<file path="config.mk">
export PLATFORM = ihp-sg13g2
export DESIGN_NAME = rr_mux_arbiter
export DESIGN_NICKNAME = d
export VERILOG_FILES = /design/src/rtl/rr_mux_arbiter.sv
export SDC_FILE = /design/constraint.sdc
export NUM_CORES = 1
export LEC_CHECK = 0
export BUFFER_PORTS_ARGS = -buffer_cell sg13g2_buf_2
export CORE_AREA = 18 18 81 84
export CTS_CLUSTER_DIAMETER = 50
export DETAILED_ROUTE_END_ITERATION = 10
export DIE_AREA = 0 0 99 102
export PLACE_DENSITY_LB_ADDON = 0.05
export SETUP_SLACK_MARGIN = 0.3
export SYNTH_ARGS = -nofsm -noshare
export SYNTH_HDL_FRONTEND = slang
export SYNTH_SLANG_ARGS = --single-unit
</file>
<file path="constraint.sdc">
create_clock -name clk -period 1.05 [get_ports clk]
set_clock_uncertainty 0.15 [all_clocks]
set_input_delay 0.0525 -clock clk [delete_from_list [all_inputs] [get_ports clk]]
set_output_delay 0.0525 -clock clk [all_outputs]
set_load 0.02 [all_outputs]
</file>
<file path="src/rtl/rr_mux_arbiter.sv">
// Round-robin arbiter that owns the select of a shared N_REQ-to-1 mux.
// The grant is held until downstream accepts it; the next winner is chosen in the accepting cycle.
module rr_mux_arbiter #(
    parameter int N_REQ = 2,
    parameter int SELW  = $clog2(N_REQ)
) (
    input  logic             clk,
    input  logic             rst_n,
    input  logic [N_REQ-1:0] req,
    output logic [N_REQ-1:0] ack,
    output logic [SELW-1:0]  sel,
    output logic             out_valid,
    input  logic             out_ready
);

    typedef enum logic {
        IDLE = 1'b0,
        BUSY = 1'b1
    } state_t;

    state_t            state_q, state_d;
    logic [SELW-1:0]   sel_q, sel_d;
    logic [SELW-1:0]   ptr_q, ptr_d;
    logic [SELW-1:0]   ptr_nxt;
    logic [N_REQ-1:0]  masked;
    logic [SELW:0]     win;

    // Returns {found, index}: first set bit scanning p, p+1, ..., wrapping at N_REQ.
    function automatic logic [SELW:0] pick_winner(input logic [N_REQ-1:0] r,
                                                  input logic [SELW-1:0]  p);
        logic [2*N_REQ-1:0] rot;
        logic               found;
        int                 idx;
        rot   = {r, r} >> p;
        found = 1'b0;
        idx   = 0;
        for (int k = N_REQ - 1; k >= 0; k--) begin
            if (rot[k]) begin
                found = 1'b1;
                idx   = int'(p) + k;
            end
        end
        if (idx >= N_REQ) begin
            idx = idx - N_REQ;
        end
        return {found, SELW'(idx)};
    endfunction

    always_ff @(posedge clk or negedge rst_n) begin
        if (!rst_n) begin
            state_q <= IDLE;
            sel_q   <= '0;
            ptr_q   <= '0;
        end else begin
            state_q <= state_d;
            sel_q   <= sel_d;
            ptr_q   <= ptr_d;
        end
    end

    always_comb begin
        state_d = state_q;
        sel_d   = sel_q;
        ptr_d   = ptr_q;
        ptr_nxt = ptr_q;
        masked  = req;
        win     = '0;
        ack     = '0;
        case (state_q)
            IDLE: begin
                win = pick_winner(req, ptr_q);
                if (win[SELW]) begin
                    sel_d   = win[SELW-1:0];
                    state_d = BUSY;
                end
            end
            BUSY: begin
                if (out_ready) begin
                    ack[sel_q]     = 1'b1;
                    ptr_nxt        = (sel_q == SELW'(N_REQ - 1)) ? '0 : sel_q + 1'b1;
                    ptr_d          = ptr_nxt;
                    // The served requester is excluded so a re-request cannot win back-to-back.
                    masked[sel_q]  = 1'b0;
                    win            = pick_winner(masked, ptr_nxt);
                    if (win[SELW]) begin
                        sel_d = win[SELW-1:0];
                    end else begin
                        state_d = IDLE;
                    end
                end
            end
            default: state_d = IDLE;
        endcase
    end

    assign sel       = sel_q;
    assign out_valid = (state_q == BUSY);

endmodule

</file>
Word-level counts from Yosys, hierarchy flattened
Index checks and enable logic that the tools add are counted.
{"block": "totals", "regBits": 3, "input_bits": 5, "out_inout_bits": 4, "word_cells": 52}
{"block": "op_classes", "add_sub_neg": 5, "magnitude_cmp": 4, "n_eq_ne": 3, "n_shift": 2, "mux": 29, "n_bitwise": 3, "n_reduce_logical": 3}
{"operator": "$mux W32", "count": 5}
{"operator": "$ge A32 B3 Y1 const B", "count": 2}
{"operator": "$mux W1", "count": 17}
{"operator": "$mux W2", "count": 4}
{"operator": "$shr A4 B1 Y2", "count": 2}
{"operator": "$add A1 B1 Y2 const B", "count": 2}
{"operator": "$ne A2 B2 Y1 const B", "count": 2}
{"operator": "$pmux W1 S2", "count": 2}
{"operator": "$reduce_and A3 Y1", "count": 1}
{"operator": "$and A2 B2 Y2", "count": 1}
{"operator": "$lt A1 B2 Y1 const B", "count": 1}
{"operator": "$ne A2 B1 Y1 const B", "count": 1}
{"operator": "$not A2 Y2", "count": 1}
{"operator": "$reduce_and A2 Y1", "count": 1}
{"operator": "$sub A1 B1 Y1 const B", "count": 2}
{"operator": "$add A1 B1 Y1 const B", "count": 1}
{"operator": "$demux W1 S1", "count": 1}
{"operator": "$ge A1 B1 Y1 const B", "count": 1}
{"operator": "$logic_and A1 B1 Y1", "count": 1}
{"operator": "$not A1 Y1", "count": 1}

Depth between registers and ports, before layout
Gate-level depths: netlist of the first run.
{"block": "logic_depth", "ltp_word": 16, "depth_mapped": 3, "ltp_nobuf": 3}

Worst setup path before layout of the first run
OpenSTA, ideal clock, no wires.
{"block": "synth_timing", "kind": "reg2reg", "from": "reg state_q, in the netlist out_valid", "to": "reg ptr_q", "arrival_ps": 656, "t_required_ps": 782, "path_slack_ps": 126, "path_stages_with_launch": 4, "path_buffers": 0, "cell_sequence": "dfrbpq_1 -> nand2_1 -> nor2_1 -> a21o_1"}
{"block": "synth_via", "elab_chain_cells": 1}
{"element": "start: declaration", "line": "21", "rtl": "state_t state_q, state_d;"}
{"element": "start signal: assignment", "line": "55", "rtl": "state_q <= state_d;"}
{"element": "$reduce_and A2 Y1 (no source line)"}
{"element": "end signal: assignment", "line": "57", "rtl": "ptr_q <= ptr_d;"}
{"element": "end: declaration", "line": "23", "rtl": "logic [SELW-1:0] ptr_q, ptr_d;"}
No other way between the ends.
A chain may end at the register's enable or synchronous reset.

Final worst setup path of the first run
{"block": "layout_timing", "from": "reg sel_q, in the netlist sel", "to": "reg sel_q, in the netlist sel"}
{"block": "layout_via", "elab_chain_cells": 16, "elab_cells_between_ends": 27, "classes_between": "add/sub: 3; order compare: 3; eq/ne: 1; shift: 1; mux: 15; bitwise: 2; reduce/logical: 2"}
{"element": "start: declaration", "line": "22", "rtl": "logic [SELW-1:0] sel_q, sel_d;"}
{"element": "start signal: assignment", "line": "56", "rtl": "sel_q <= sel_d;"}
{"element": "$lt A1 B2 Y1 (not written as such) or $ge A1 B1 Y1 (tied branches)", "line": "83", "rtl": "masked[sel_q] = 1'b0;"}
{"element": "$logic_and A1 B1 Y1 (not written as such)", "line": "83"}
{"element": "$mux W1 (not written as such)", "line": "83"}
{"element": "$demux W1 S1", "line": "83"}
{"element": "$not A2 Y2 (no source line)"}
{"element": "$and A2 B2 Y2 (no source line)"}
{"element": "$shr A4 B1 Y2", "line": "34", "rtl": "rot = {r, r} >> p;"}
{"element": "$mux W2", "line": "38", "rtl": "if (rot[k]) begin"}
{"element": "$mux W32", "line": "38"}
{"element": "$mux W32", "line": "78", "rtl": "if (out_ready) begin"}
{"element": "$mux W32", "line": "69", "rtl": "case (state_q)"}
{"element": "$ge A32 B3 Y1 or $sub A1 B1 Y1 (tied branches)", "line": "43, 44"}
{"element": "$mux W1", "line": "43", "rtl": "if (idx >= N_REQ) begin"}
{"element": "$mux W1", "line": "85", "rtl": "if (win[SELW]) begin"}
{"element": "$mux W1", "line": "78"}
{"element": "$pmux W1 S2", "line": "69"}
Parallel ways exist; a longest one is shown, timed or not. The select of a mux whose other input is x is not followed.

==> metrics.log, run 1 <==
INFO  metric synth.ff_latch_count = 3
INFO  metric cts.root.buffer_cell = sg13g2_buf_2
INFO  metric regArea = 151 µm²
INFO  metric static-leakage-power = 222 nW
INFO  metric tritoncts_clock_tree = built
INFO  metric grt_max_degree = 6
INFO  metric failed_checks = hold timing
INFO  metric critPathBufInv = 0
INFO  metric area_growth = 68.9%
INFO  metric timing.critical_path.arrival = 0.65 ns
INFO  metric max-cap-violations = 0
INFO  metric slew_violations = 0
INFO  metric die-height = 102 µm
INFO  metric grt_antenna_before_repair = 0
INFO  metric fillerInstances = 316
INFO  metric timing.critical_path.max_delay_family = simple AND/OR/NAND/NOR gates
INFO  metric cpPeakStageDelay = 0.21 ns
INFO  metric critPathRequiredTime = 0.91 ns
INFO  metric via_count = 156
INFO  metric clock_tree.buffer_depth = 2
INFO  metric effective_utilization_at_floorplan = 0.0683
INFO  metric finalHoldViolCount = 2
INFO  metric finalCoreUtilization = 0.115
INFO  metric crit_path_cell_trace = and3_2 -> o21ai_1 -> nor2b_1
INFO  metric fin_nets = 38
INFO  metric final_layout_size_suffix_gt1_frac = 0.563
INFO  metric synth_cell_type_count = 11
INFO  metric hpwl_after_detailed_placement = 667 µm
INFO  metric synth-seq-area-share = 0.536
INFO  metric ir_drop = 2.62 mV
INFO  metric multiInputGateArea = 138 µm²
INFO  metric postSynthAreaPerCell = 17.1 µm²
INFO  metric synth_fp_nets = 21
INFO  metric ys_dominant_reg_cell = sg13g2_dfrbpq_1
INFO  metric globalRoute.totalOverflow = 0
INFO  metric post-route-min-period = 0.792 ns
INFO  metric drt_drc_violations_left = 0
INFO  metric final-setup-viol-count = 0
INFO  metric grt_use_total = 0.0140
INFO  metric clk_pin_slew_worst_paths = 0.03 ns
INFO  metric grt_first_pass_wirelength = 1320 µm
INFO  metric antennaDiodeCount = 0
INFO  metric hold_path_class = input port to flip-flop
INFO  metric die_x = 99 µm
INFO  metric setup.worst_path.end_class = flip-flop
INFO  metric netlist_instances = 16
INFO  metric clk-insertion-delay-late = 0.13 ns
INFO  metric power_density = 1030 nW/µm²
INFO  metric design.core.area = 4010 µm²
INFO  metric drt_first_pass_iters = 2
INFO  metric setup_repair_after_global_routing_missed_its_margin = yes
INFO  metric finalHoldWorstSlack = -0.00920 ns
INFO  metric detail_route.wl_per_cell = 26.3 µm
INFO  metric relSlewSlack = 0.959
INFO  metric n_tap_cell = 0
INFO  metric timing.critical_path.from_type = flip-flop
INFO  metric synth.largest_area_cell = sg13g2_dfrbpq_1
INFO  metric numClockSinks = 3
INFO  metric worst-setup-path-type = flip-flop to flip-flop
INFO  metric tritoncts.num_buffers = 3
INFO  metric synth_top_area_frac = 0.536
INFO  metric routabilityCongestion = 0.457
INFO  metric yosys_warnings = 1
INFO  metric run_status = complete, but fails checks
INFO  metric floorplan.die_area = 10100 µm²
INFO  metric worst-path-max-fanout = 5
INFO  metric drv_fanout = 0
INFO  metric vias_per_cell = 4.88
INFO  metric first_global_vias = 187
INFO  metric synth_top_cells_by_area = sg13g2_dfrbpq_1, sg13g2_nor2_1, sg13g2_a21oi_1, sg13g2_mux2_1, sg13g2_a21o_1
INFO  metric drt_iter0_markers = 2
INFO  metric syn-cell-area = 274 µm²
INFO  metric placement_row_count = 17
INFO  metric h-tree-depth = 1
INFO  metric placement.io_buffers = 8
INFO  metric maxClockFrequency = 1260 MHz
INFO  metric ant_nets = 0
INFO  metric worst-slew-pin-transition = 0.102 ns
INFO  metric post-route-period-util = 0.754
INFO  metric slowest_stage = sg13g2_dfrbpq_2
INFO  metric io-pin-count = 9
INFO  metric synthTopCellsByCount = sg13g2_dfrbpq_1, sg13g2_nor2_1, sg13g2_a21oi_1
INFO  metric wirelength = 840 µm
INFO  metric fin_tns_setup = 0 ns
[layer usage]
layer   track usage  part of all wire  routed length [µm]  up-vias
Metal3       0.0212              0.42                 349        0
Metal1            -                 -                   -       89
Metal5            0                 0                   0        -
Metal4            0                 0                   0        0
Metal2       0.0362              0.58                 491       67
[power by group]
| group | total, mW | switching (mW) | internal, mW |
|---|---|---|---|
| combinational | 0.153 | 0.0665 | 0.0867 |
| clock | 0.0924 | 0.0337 | 0.0584 |
| sequential | 0.233 | 0.0265 | 0.206 |
| total | 0.478 | 0.127 | 0.351 |
[flip-flops by register name, summed over array words and instances, names as in the netlist]
signal     cells
out_valid      1
sel            1
ptr_q          1
[layout make-up]
cell class	count	share of cell area
clock buffer	3	0.0588
clock inverter	1	0.0118
sequential	3	0.325
timing repair buffer	12	0.306
multi-input combinational	13	0.298
[repair_timing]
action / 4_1_cts / 5_1_grt
endpoints found under the setup margin: 4 / 6
resized for setup: 2 / 3
hold endpoints to repair: 5 / 0
setup buffers: 3 / 0
pin swaps: 2 / 2
hold buffers: 1 / 0
[metrics by stage]
step | std cells | power [mW] | area [µm²] | setup WS [ns]
floorplan | 16 | 0.294 | 281 | 0.244
CTS | 32 | 0.472 | 443 | 0.252
global route | 32 | 0.516 | 463 | 0.187
finish | 32 | 0.478 | 463 | 0.258
detailed placement | 24 | 0.349 | 354 | 0.263
global placement | 24 | 0.352 | 354 | 0.253
[path summary, 6_finish.rpt]
path                                        to         startpoint  cells past startpoint  slack, ns
setup / recovery               sel$_DFFE_PN0P_    sel$_DFFE_PN0P_                      3       0.26
min in group asynchronous      sel$_DFFE_PN0P_              rst_n                      2       0.32
setup reg to reg               sel$_DFFE_PN0P_    sel$_DFFE_PN0P_                      3       0.26
hold / removal             out_valid$_DFF_PN0_             req[0]                      3     -0.009
hold reg to reg              ptr_q$_DFFE_PN0P_  ptr_q$_DFFE_PN0P_                      1       0.17
max in group asynchronous  out_valid$_DFF_PN0_              rst_n                      2       0.41
[logic make-up after synthesis]
logic type         Yosys count  synth area share
DFF                          3             0.536
AOI/OAI and AO/OA            4             0.146
muxes                        1            0.0662
and+or+nand+nor              8             0.252
[tightest hold or removal path, stage by stage]
cell,delay (ns)
sg13g2_buf_2,0.07
sg13g2_nor3_1,0.04
sg13g2_nor2_1,0.05
[placed cells by master, fill, tap and decap left out]
cell,count
sg13g2_nor3_1,1
sg13g2_buf_8,2
sg13g2_a21o_1,1
sg13g2_nor2b_1,1
sg13g2_nand2b_1,1
sg13g2_o21ai_1,1
sg13g2_nor2_1,1
sg13g2_dlygate4sd3_1,1
sg13g2_dfrbpq_2,2
sg13g2_inv_1,1
sg13g2_and3_2,1
sg13g2_buf_1,2
sg13g2_buf_2,10
sg13g2_mux2_1,1
sg13g2_dfrbpq_1,1
sg13g2_nand2_2,1
sg13g2_a21oi_1,2
sg13g2_nor2_2,2
No activity file was read; power rests on OpenSTA's default activity.
==> run 2, diff against run 1 <==
ABC_AREA = 1   (was default)
clock period = 0.8 ns   (was 1.05 ns; I/O delays follow)
==> run 2 against run 1 <==
Effect of this change:
- area after synthesis grew 15%
- design area grew 22%
- critical path depth grew 1
- cell count grew 31%
- synthesized cell count grew 38%
- sequential share of layout area shrank 5.8 points
- worst setup slack lost 0.27 ns
- largest power group is now combinational cells
- the flow finishes with violations (hold timing, setup timing)
- first-iteration DRC count grew to 3.5 times the previous value
- non-clock buffer count grew 4
- clock power grew 37%
- sequential cell count is the same
- combinational power grew to 3.1 times the previous value
==> metrics.log, run 2 <==
INFO  metric run_status = complete, but fails checks
INFO  metric failed_checks = hold timing, setup timing
INFO  metric fillerInstances = 315 (-0.32%)
INFO  metric effective_utilization_at_floorplan = 0.0783 (+0.00995)
INFO  metric tritoncts_clock_tree = built
INFO  metric cpPeakStageDelay = 0.20 ns (about the same)
INFO  metric tritoncts.num_buffers = 3 (unchanged)
INFO  metric hpwl_after_detailed_placement = 770 µm (+16%)
INFO  metric ys_dominant_reg_cell = sg13g2_dfrbpq_1
INFO  metric grt.metal2_usage = 0.0353 (-0.000940)
INFO  metric globalRoute.totalOverflow = 0 (unchanged)
INFO  metric synth.largest_area_cell = sg13g2_dfrbpq_1
INFO  metric layout_commonest_cell = sg13g2_buf_2
INFO  metric max-cap-violations = 0 (unchanged)
INFO  metric reg2reg_setup_slack = -0.01 ns (-0.27 ns)
INFO  metric drt_first_pass_iters = 3 (+1)
INFO  metric ant_nets = 0 (unchanged)
INFO  metric final.setup.worst_slack = -0.0106 ns (-0.269 ns)
INFO  metric setup_repair_after_global_routing_missed_its_margin = yes
INFO  metric worst-slew-pin-transition = 0.102 ns (-0.000602 ns)
INFO  metric clock_tree.buffer_depth = 2 (unchanged)
INFO  metric post-route-min-period = 0.811 ns
INFO  metric power_density = 1660 nW/µm² (+60%)
INFO  metric clk_pin_slew_worst_paths = 0.03 ns (about the same)
INFO  metric detail_route.wl_per_cell = 21.1 µm (-20%)
INFO  metric vias_per_cell = 4.57 (-6.2%)
INFO  metric clk-insertion-delay-late = 0.14 ns (about the same)
INFO  metric timing.rr.end = sel$_DFFE_PN0P_
INFO  metric top_usage_layer = Metal2
INFO  metric first_global_vias = 231 (+24%)
INFO  metric critical_path.reg2reg.startpoint = out_valid$_DFF_PN0_
INFO  metric routabilityCongestion = 0.454 (-0.81%)
INFO  metric finalHoldWorstSlack = -0.0587 ns (-0.0495 ns)
INFO  metric syn-cell-area = 314 µm² (+15%)
INFO  metric ir_drop = 2.88 mV (+9.8%)
INFO  metric wirelength = 887 µm (+5.6%)
INFO  metric slew_violations = 0 (unchanged)
INFO  metric relSlewSlack = 0.959 (about the same)
INFO  metric crit_path_cell_trace = nand2_2 -> buf_2 -> nor2_2 -> buf_8
INFO  metric synth-seq-area-share = 0.468 (-0.0682)
INFO  metric grt.metal4_usage = 0 (unchanged)
INFO  metric timing.critical_path.from_type = flip-flop
INFO  metric via_count = 192 (+23%)
INFO  metric timing.critical_path.arrival = 0.62 ns (-0.03 ns)
INFO  metric finalHoldViolCount = 6 (+4)
INFO  metric die-height = 102 µm (unchanged)
INFO  metric rr_worst_depth = 4 (+1)
INFO  metric timing.critical_path.max_delay_family = flip-flops
INFO  metric drt_iter0_markers = 7 (+5)
INFO  metric area_growth = 79.2%
INFO  metric netlist_instances = 22 (+6)
INFO  metric grt_first_pass_wirelength = 1420 µm (+7.1%)
INFO  metric yosys_warnings = 1 (unchanged)
INFO  metric drt_drc_violations_left = 0 (unchanged)
INFO  metric static-leakage-power = 216 nW (-2.6%)
INFO  metric design.core.area = 4010 µm² (unchanged)
INFO  metric grt_use_total = 0.0148 (+0.000834)
INFO  metric global_route.usage.metal3 = 0.0249 (+0.00372)
INFO  metric antennaDiodeCount = 0 (unchanged)
INFO  metric synth_top_area_frac = 0.468 (-0.0682)
INFO  metric die_x = 99 µm (unchanged)
INFO  metric drv_fanout = 0 (unchanged)
INFO  metric placement.io_buffers = 8 (unchanged)
INFO  metric io-pin-count = 9 (unchanged)
INFO  metric final-setup-viol-count = 3 (+3)
INFO  metric placement_row_count = 17 (unchanged)
INFO  metric floorplan.die_area = 10100 µm² (unchanged)
INFO  metric n_tap_cell = 0 (unchanged)
INFO  metric synth_fp_nets = 27 (+29%)
INFO  metric post-route-period-util = 1.01
INFO  metric grt_max_degree = 5 (-1)
INFO  metric synthMostInstantiatedCell = sg13g2_nand2_2
INFO  metric postSynthAreaPerCell = 14.3 µm² (-17%)
INFO  metric worst-setup-path-type = flip-flop to primary output
INFO  metric cts.root.buffer_cell = sg13g2_buf_2
INFO  metric synthTopCellsByCount = sg13g2_nand2_2, sg13g2_nand2_1, sg13g2_dfrbpq_1, sg13g2_inv_1, sg13g2_nor2_1
INFO  metric maxClockFrequency = 1230 MHz
INFO  metric dp.cells = 32 (+33%)
INFO  metric synth.ff_latch_count = 3 (unchanged)
INFO  metric final_cells = 42 (+31%)
INFO  metric grt_antenna_before_repair = 0 (unchanged)
INFO  metric h-tree-depth = 1 (unchanged)
INFO  metric setup.worst_path.end_class = primary output
INFO  metric final_layout_size_suffix_gt1_frac = 0.667 (+0.104)
INFO  metric worst-path-max-fanout = 4 (-1)
INFO  metric synth_cell_type_count = 9 (-2)
INFO  metric synth_top_cells_by_area = sg13g2_dfrbpq_1, sg13g2_nand2_2, sg13g2_nand2_1, sg13g2_inv_1, sg13g2_nor2_1
INFO  metric slowest_stage = sg13g2_dfrbpq_2
INFO  metric hold_path_class = input port to asynchronous set/reset pin
INFO  metric layout_common_cells = sg13g2_buf_2, sg13g2_nand2_2, sg13g2_inv_1, sg13g2_buf_8, sg13g2_buf_1
INFO  metric fin_nets = 48 (+26%)
INFO  metric critPathBufInv = 2 (+2)
INFO  metric critPathRequiredTime = 0.61 ns (-0.30 ns)
INFO  metric numClockSinks = 3 (unchanged)
run 2: worst max-delay path by stage:
stage                            to  slack [ns]  cells after the start           startpoint
floorplan           sel$_DFFE_PN0P_        0.04                      6  out_valid$_DFF_PN0_
finish                       ack[1]       -0.01                      4  out_valid$_DFF_PN0_
CTS                          ack[1]       -0.03                      4  out_valid$_DFF_PN0_
global route                 ack[1]       -0.08                      4  out_valid$_DFF_PN0_
detailed placement  sel$_DFFE_PN0P_        0.03                      3  out_valid$_DFF_PN0_
global placement    sel$_DFFE_PN0P_        0.02                      3  out_valid$_DFF_PN0_
run 2: final cells by class:
class	instances	area [µm²]	area share
Sequential cell	3	151	0.268
Clock buffer	3	27.2	0.0484
Timing Repair Buffer	16	198	0.352
Clock inverter	1	5.44	0.00968
Inverter	3	16.3	0.0290
Multi-Input combinational cell	16	165	0.294
run 2: timing repair:
item | in CTS | in global routing
pin swaps | 2 | 3
endpoints found under the hold margin | 6 | 6
setup buffers | 5 | 1
endpoints found under the setup margin | 7 | 7
gates resized for setup | 5 | 6
run 2: layer usage:
metal / up-vias / share of wire / wire (µm)
Metal1: 110 / - / -
Metal2: 82 / 0.51 / 455
Metal3: 0 / 0.49 / 432
Metal4: 0 / 0 / 0
Metal5: - / 0 / 0
run 2: logic make-up (layout without fill, tap and decap cells):
| group | after synthesis | count (layout) | synth area share |
|---|---|---|---|
| buf+inv | 3 | 23 | 0.0520 |
| compound gates | 1 | 1 | 0.0289 |
| simple gates | 15 | 15 | 0.451 |
| flops | 3 | 3 | 0.468 |
run 2: through the flow:
| step | setup TNS [ns] | power, mW | utilization | cell area, µm² | setup WS (ns) |
|---|---|---|---|---|---|
| detailed placement | 0 | 0.627 | 0.102 | 408 | 0.0302 |
| global placement | 0 | 0.633 | 0.102 | 408 | 0.0177 |
| floorplan | 0 | 0.499 | - | 321 | 0.0391 |
| CTS | -0.0815 | 0.887 | 0.132 | 530 | -0.0314 |
| finish | -0.0225 | 0.932 | 0.140 | 562 | -0.0106 |
| global route | -0.232 | 1.00 | 0.140 | 562 | -0.0823 |
run 2: worst register-to-register path, stage delays in order, from the launching register on:
cell             delay (ns)
sg13g2_dfrbpq_2        0.20
sg13g2_buf_2           0.10
sg13g2_nand3b_1        0.08
sg13g2_nand4_1         0.10
sg13g2_nand2_1         0.06
run 2: report_power, final:
group / internal (mW) / switching [mW]
Combinational: 0.267 / 0.211
Clock: 0.0768 / 0.0496
Sequential: 0.296 / 0.0301
==> run 3, diff against run 2 <==
BUFFER_PORTS_ARGS = -buffer_cell sg13g2_buf_4   (was -buffer_cell sg13g2_buf_2)
SKIP_CTS_REPAIR_TIMING = 1   (was default)
==> run 3 against run 2 <==
Effect of this change:
- the flow still finishes with violations (hold timing, setup timing)
- combinational power shrank 17%
- sequential power is essentially flat
- sequential share of layout area grew 1.5 points
- hold slack lost 0.0078 ns
- cell count shrank 4.8%
- critical path type unchanged
- critical endpoint is now ack[0]
- largest cell class unchanged
- largest power group unchanged
- highest routed layer unchanged
==> metrics.log, run 3 (synthesis results as in run 2) <==
INFO  metric share_clk_of_total_power = 0.149 (+0.013)
INFO  metric top_usage_layer = Metal3
INFO  metric run_status = complete, but fails checks
INFO  metric fillerInstances = 309 (-1.9%)
INFO  metric clk-insertion-delay-late = 0.14 ns (about the same)
INFO  metric multiInputGateArea = 158 µm² (-4.4%)
INFO  metric grt_max_degree = 6 (+1)
INFO  metric grt.metal2_usage = 0.0244 (-0.0108)
INFO  metric grt_antenna_before_repair = 0 (unchanged)
INFO  metric h-tree-depth = 1 (unchanged)
INFO  metric grt_use_total = 0.0135 (-0.00136)
INFO  metric finalHoldWorstSlack = -0.0665 ns (-0.00781 ns)
INFO  metric io-pin-count = 9 (unchanged)
INFO  metric slew_violations = 0 (unchanged)
INFO  metric tritoncts.num_buffers = 3 (unchanged)
INFO  metric detail_route.wl_per_cell = 23.0 µm (+9.0%)
INFO  metric drt_drc_violations_left = 0 (unchanged)
INFO  metric dp_worst_setup_slack = 0.0431 ns (+0.0129 ns)
INFO  metric post-route-period-util = 1.05 (+0.0332)
INFO  metric regArea = 151 µm² (unchanged)
INFO  metric ant_nets = 0 (unchanged)
INFO  metric drt_iter0_markers = 26 (+19)
INFO  metric max-cap-violations = 0 (unchanged)
INFO  metric grt_first_pass_wirelength = 1350 µm (-5.1%)
INFO  metric floorplan.die_area = 10100 µm² (unchanged)
INFO  metric post-route-min-period = 0.837 ns (+0.0266 ns)
INFO  metric relSlewSlack = 0.961 (+0.00201)
INFO  metric finalHoldViolCount = 6 (unchanged)
INFO  metric timing.critical_path.from_type = flip-flop
INFO  metric fin_nets = 46 (-4.2%)
INFO  metric timing.critical_path.arrival = 0.65 ns (+0.03 ns)
INFO  metric globalRoute.totalOverflow = 0 (unchanged)
INFO  metric maxClockFrequency = 1190 MHz (-3.2%)
INFO  metric failed_checks = hold timing, setup timing
INFO  metric n_tap_cell = 0 (unchanged)
INFO  metric p_switching = 0.277 mW (-4.9%)
INFO  metric area_growth = 69.9%
INFO  metric effective_utilization_at_floorplan = 0.0783 (unchanged)
INFO  metric drv_fanout = 0 (unchanged)
INFO  metric antennaDiodeCount = 0 (unchanged)
INFO  metric hold_path_class = input port to asynchronous set/reset pin
INFO  metric worst-path-max-fanout = 3 (-1)
INFO  metric via_count = 198 (+3.1%)
INFO  metric power_density = 1590 nW/µm² (-4.0%)
INFO  metric placement_row_count = 17 (unchanged)
INFO  metric drt_first_pass_iters = 2 (-1)
INFO  metric static-leakage-power = 219 nW (+1.3%)
INFO  metric routabilityCongestion = 0.452 (-0.29%)
INFO  metric p_int = 0.571 mW (-11%)
INFO  metric first_global_vias = 215 (-6.9%)
INFO  metric die-height = 102 µm (unchanged)
INFO  metric ir_drop = 1.82 mV (-37%)
INFO  metric setup_repair_after_global_routing_missed_its_margin = yes
INFO  metric grt.metal4_usage = 0 (unchanged)
INFO  metric comb_power_share = 0.466 (-0.048)
INFO  metric tritoncts_clock_tree = built
INFO  metric final_layout_size_suffix_gt1_frac = 0.625 (-0.0417)
INFO  metric design.core.area = 4010 µm² (unchanged)
INFO  metric die_x = 99 µm (unchanged)
INFO  metric setup.worst_path.end_class = primary output
INFO  metric final-setup-viol-count = 3 (unchanged)
INFO  metric vias_per_cell = 4.95 (+8.3%)
INFO  metric layout_common_cells = sg13g2_nand2_2, sg13g2_buf_2, sg13g2_buf_4, sg13g2_inv_1, sg13g2_nand2_1
INFO  metric critPathRequiredTime = 0.61 ns (about the same)
INFO  metric placement.io_buffers = 8 (unchanged)
INFO  metric cts.root.buffer_cell = sg13g2_buf_2
INFO  metric worst-setup-path-type = flip-flop to primary output
INFO  metric clock_tree.buffer_depth = 2 (unchanged)
INFO  metric switching_share_of_power = 0.326 (+0.0140)
INFO  metric wirelength = 921 µm (+3.8%)
INFO  metric numClockSinks = 3 (unchanged)
INFO  metric global_route.usage.metal3 = 0.0286 (+0.00372)
INFO  metric clk_pin_slew_worst_paths = 0.03 ns (about the same)
INFO  metric hpwl_after_detailed_placement = 734 µm (-4.7%)
INFO  metric power.sequential.fraction = 0.385 (+0.035)
INFO  metric final.setup.worst_slack = -0.0371 ns (-0.0266 ns)
INFO  metric worst-slew-pin-transition = 0.0968 ns (-0.00505 ns)
run 3: changes by cell type in the layout (fill, tap and decap cells not counted):
| cell | delta |
|---|---|
| sg13g2_buf_4 | +7 |
| sg13g2_nand2_1 | +1 |
| sg13g2_buf_8 | -3 |
| sg13g2_nor2_1 | +1 |
| sg13g2_nor2_2 | -1 |
| sg13g2_buf_1 | -1 |
| sg13g2_nand2_2 | -1 |
| sg13g2_buf_2 | -5 |
run 3: metal layers:
layer / up-vias / part of all wire / wire length (µm)
Metal5: - / 0 / 0
Metal4: 0 / 0 / 0
Metal3: 0 / 0.54 / 499
Metal2: 92 / 0.46 / 421
Metal1: 106 / - / -
run 3: power groups by stage:
| stage | Clock [mW] | Combinational, mW | Sequential, mW |
|---|---|---|---|
| final | 0.127 | 0.395 | 0.327 |
| after global routing | 0.147 | 0.440 | 0.335 |
| after CTS | 0.130 | 0.332 | 0.336 |
| after detailed placement | 0 | 0.331 | 0.338 |
| after global placement | 0 | 0.335 | 0.338 |
| after floorplan | 0 | 0.142 | 0.358 |
run 3: worst max-delay path, cell delays in order (launching register included):
cell and delay [ns]:
sg13g2_dfrbpq_2 0.20, sg13g2_buf_2 0.09, sg13g2_nand2_2 0.05, sg13g2_nor2_1 0.06
sg13g2_buf_4 0.11
run 3: path summary, 6_finish.rpt:
kind / from / end / slack, ns / depth (start not counted)
min: rst_n / sel$_DFFE_PN0P_ / -0.07 / 1
max in group asynchronous: rst_n / out_valid$_DFF_PN0_ / 0.54 / 1
min in group clk: out_ready / ptr_q$_DFFE_PN0P_ / -0.06 / 3
max reg2reg: out_valid$_DFF_PN0_ / sel$_DFFE_PN0P_ / -0.01 / 4
max: out_valid$_DFF_PN0_ / ack[0] / -0.04 / 4
min reg2reg: ptr_q$_DFFE_PN0P_ / ptr_q$_DFFE_PN0P_ / 0.17 / 2
run 3: stage by stage:
step	instance area (µm²)	util	power (mW)	setup TNS (ns)	cells
2_1_floorplan	321	-	0.499	0	22
3_3_place_gp	459	0.114	0.673	0	33
3_5_place_dp	459	0.114	0.668	0	33
4_1_cts	492	0.123	0.798	-0.168	37
5_1_grt	533	0.133	0.921	-0.292	40
6_report	533	0.133	0.848	-0.0721	40
run 3: area by class of cell:
type                            count  area share
Clock buffer                        3      0.0510
Clock inverter                      1      0.0102
Inverter                            3      0.0306
Multi-Input combinational cell     16       0.296
Sequential cell                     3       0.282
Timing Repair Buffer               14       0.330
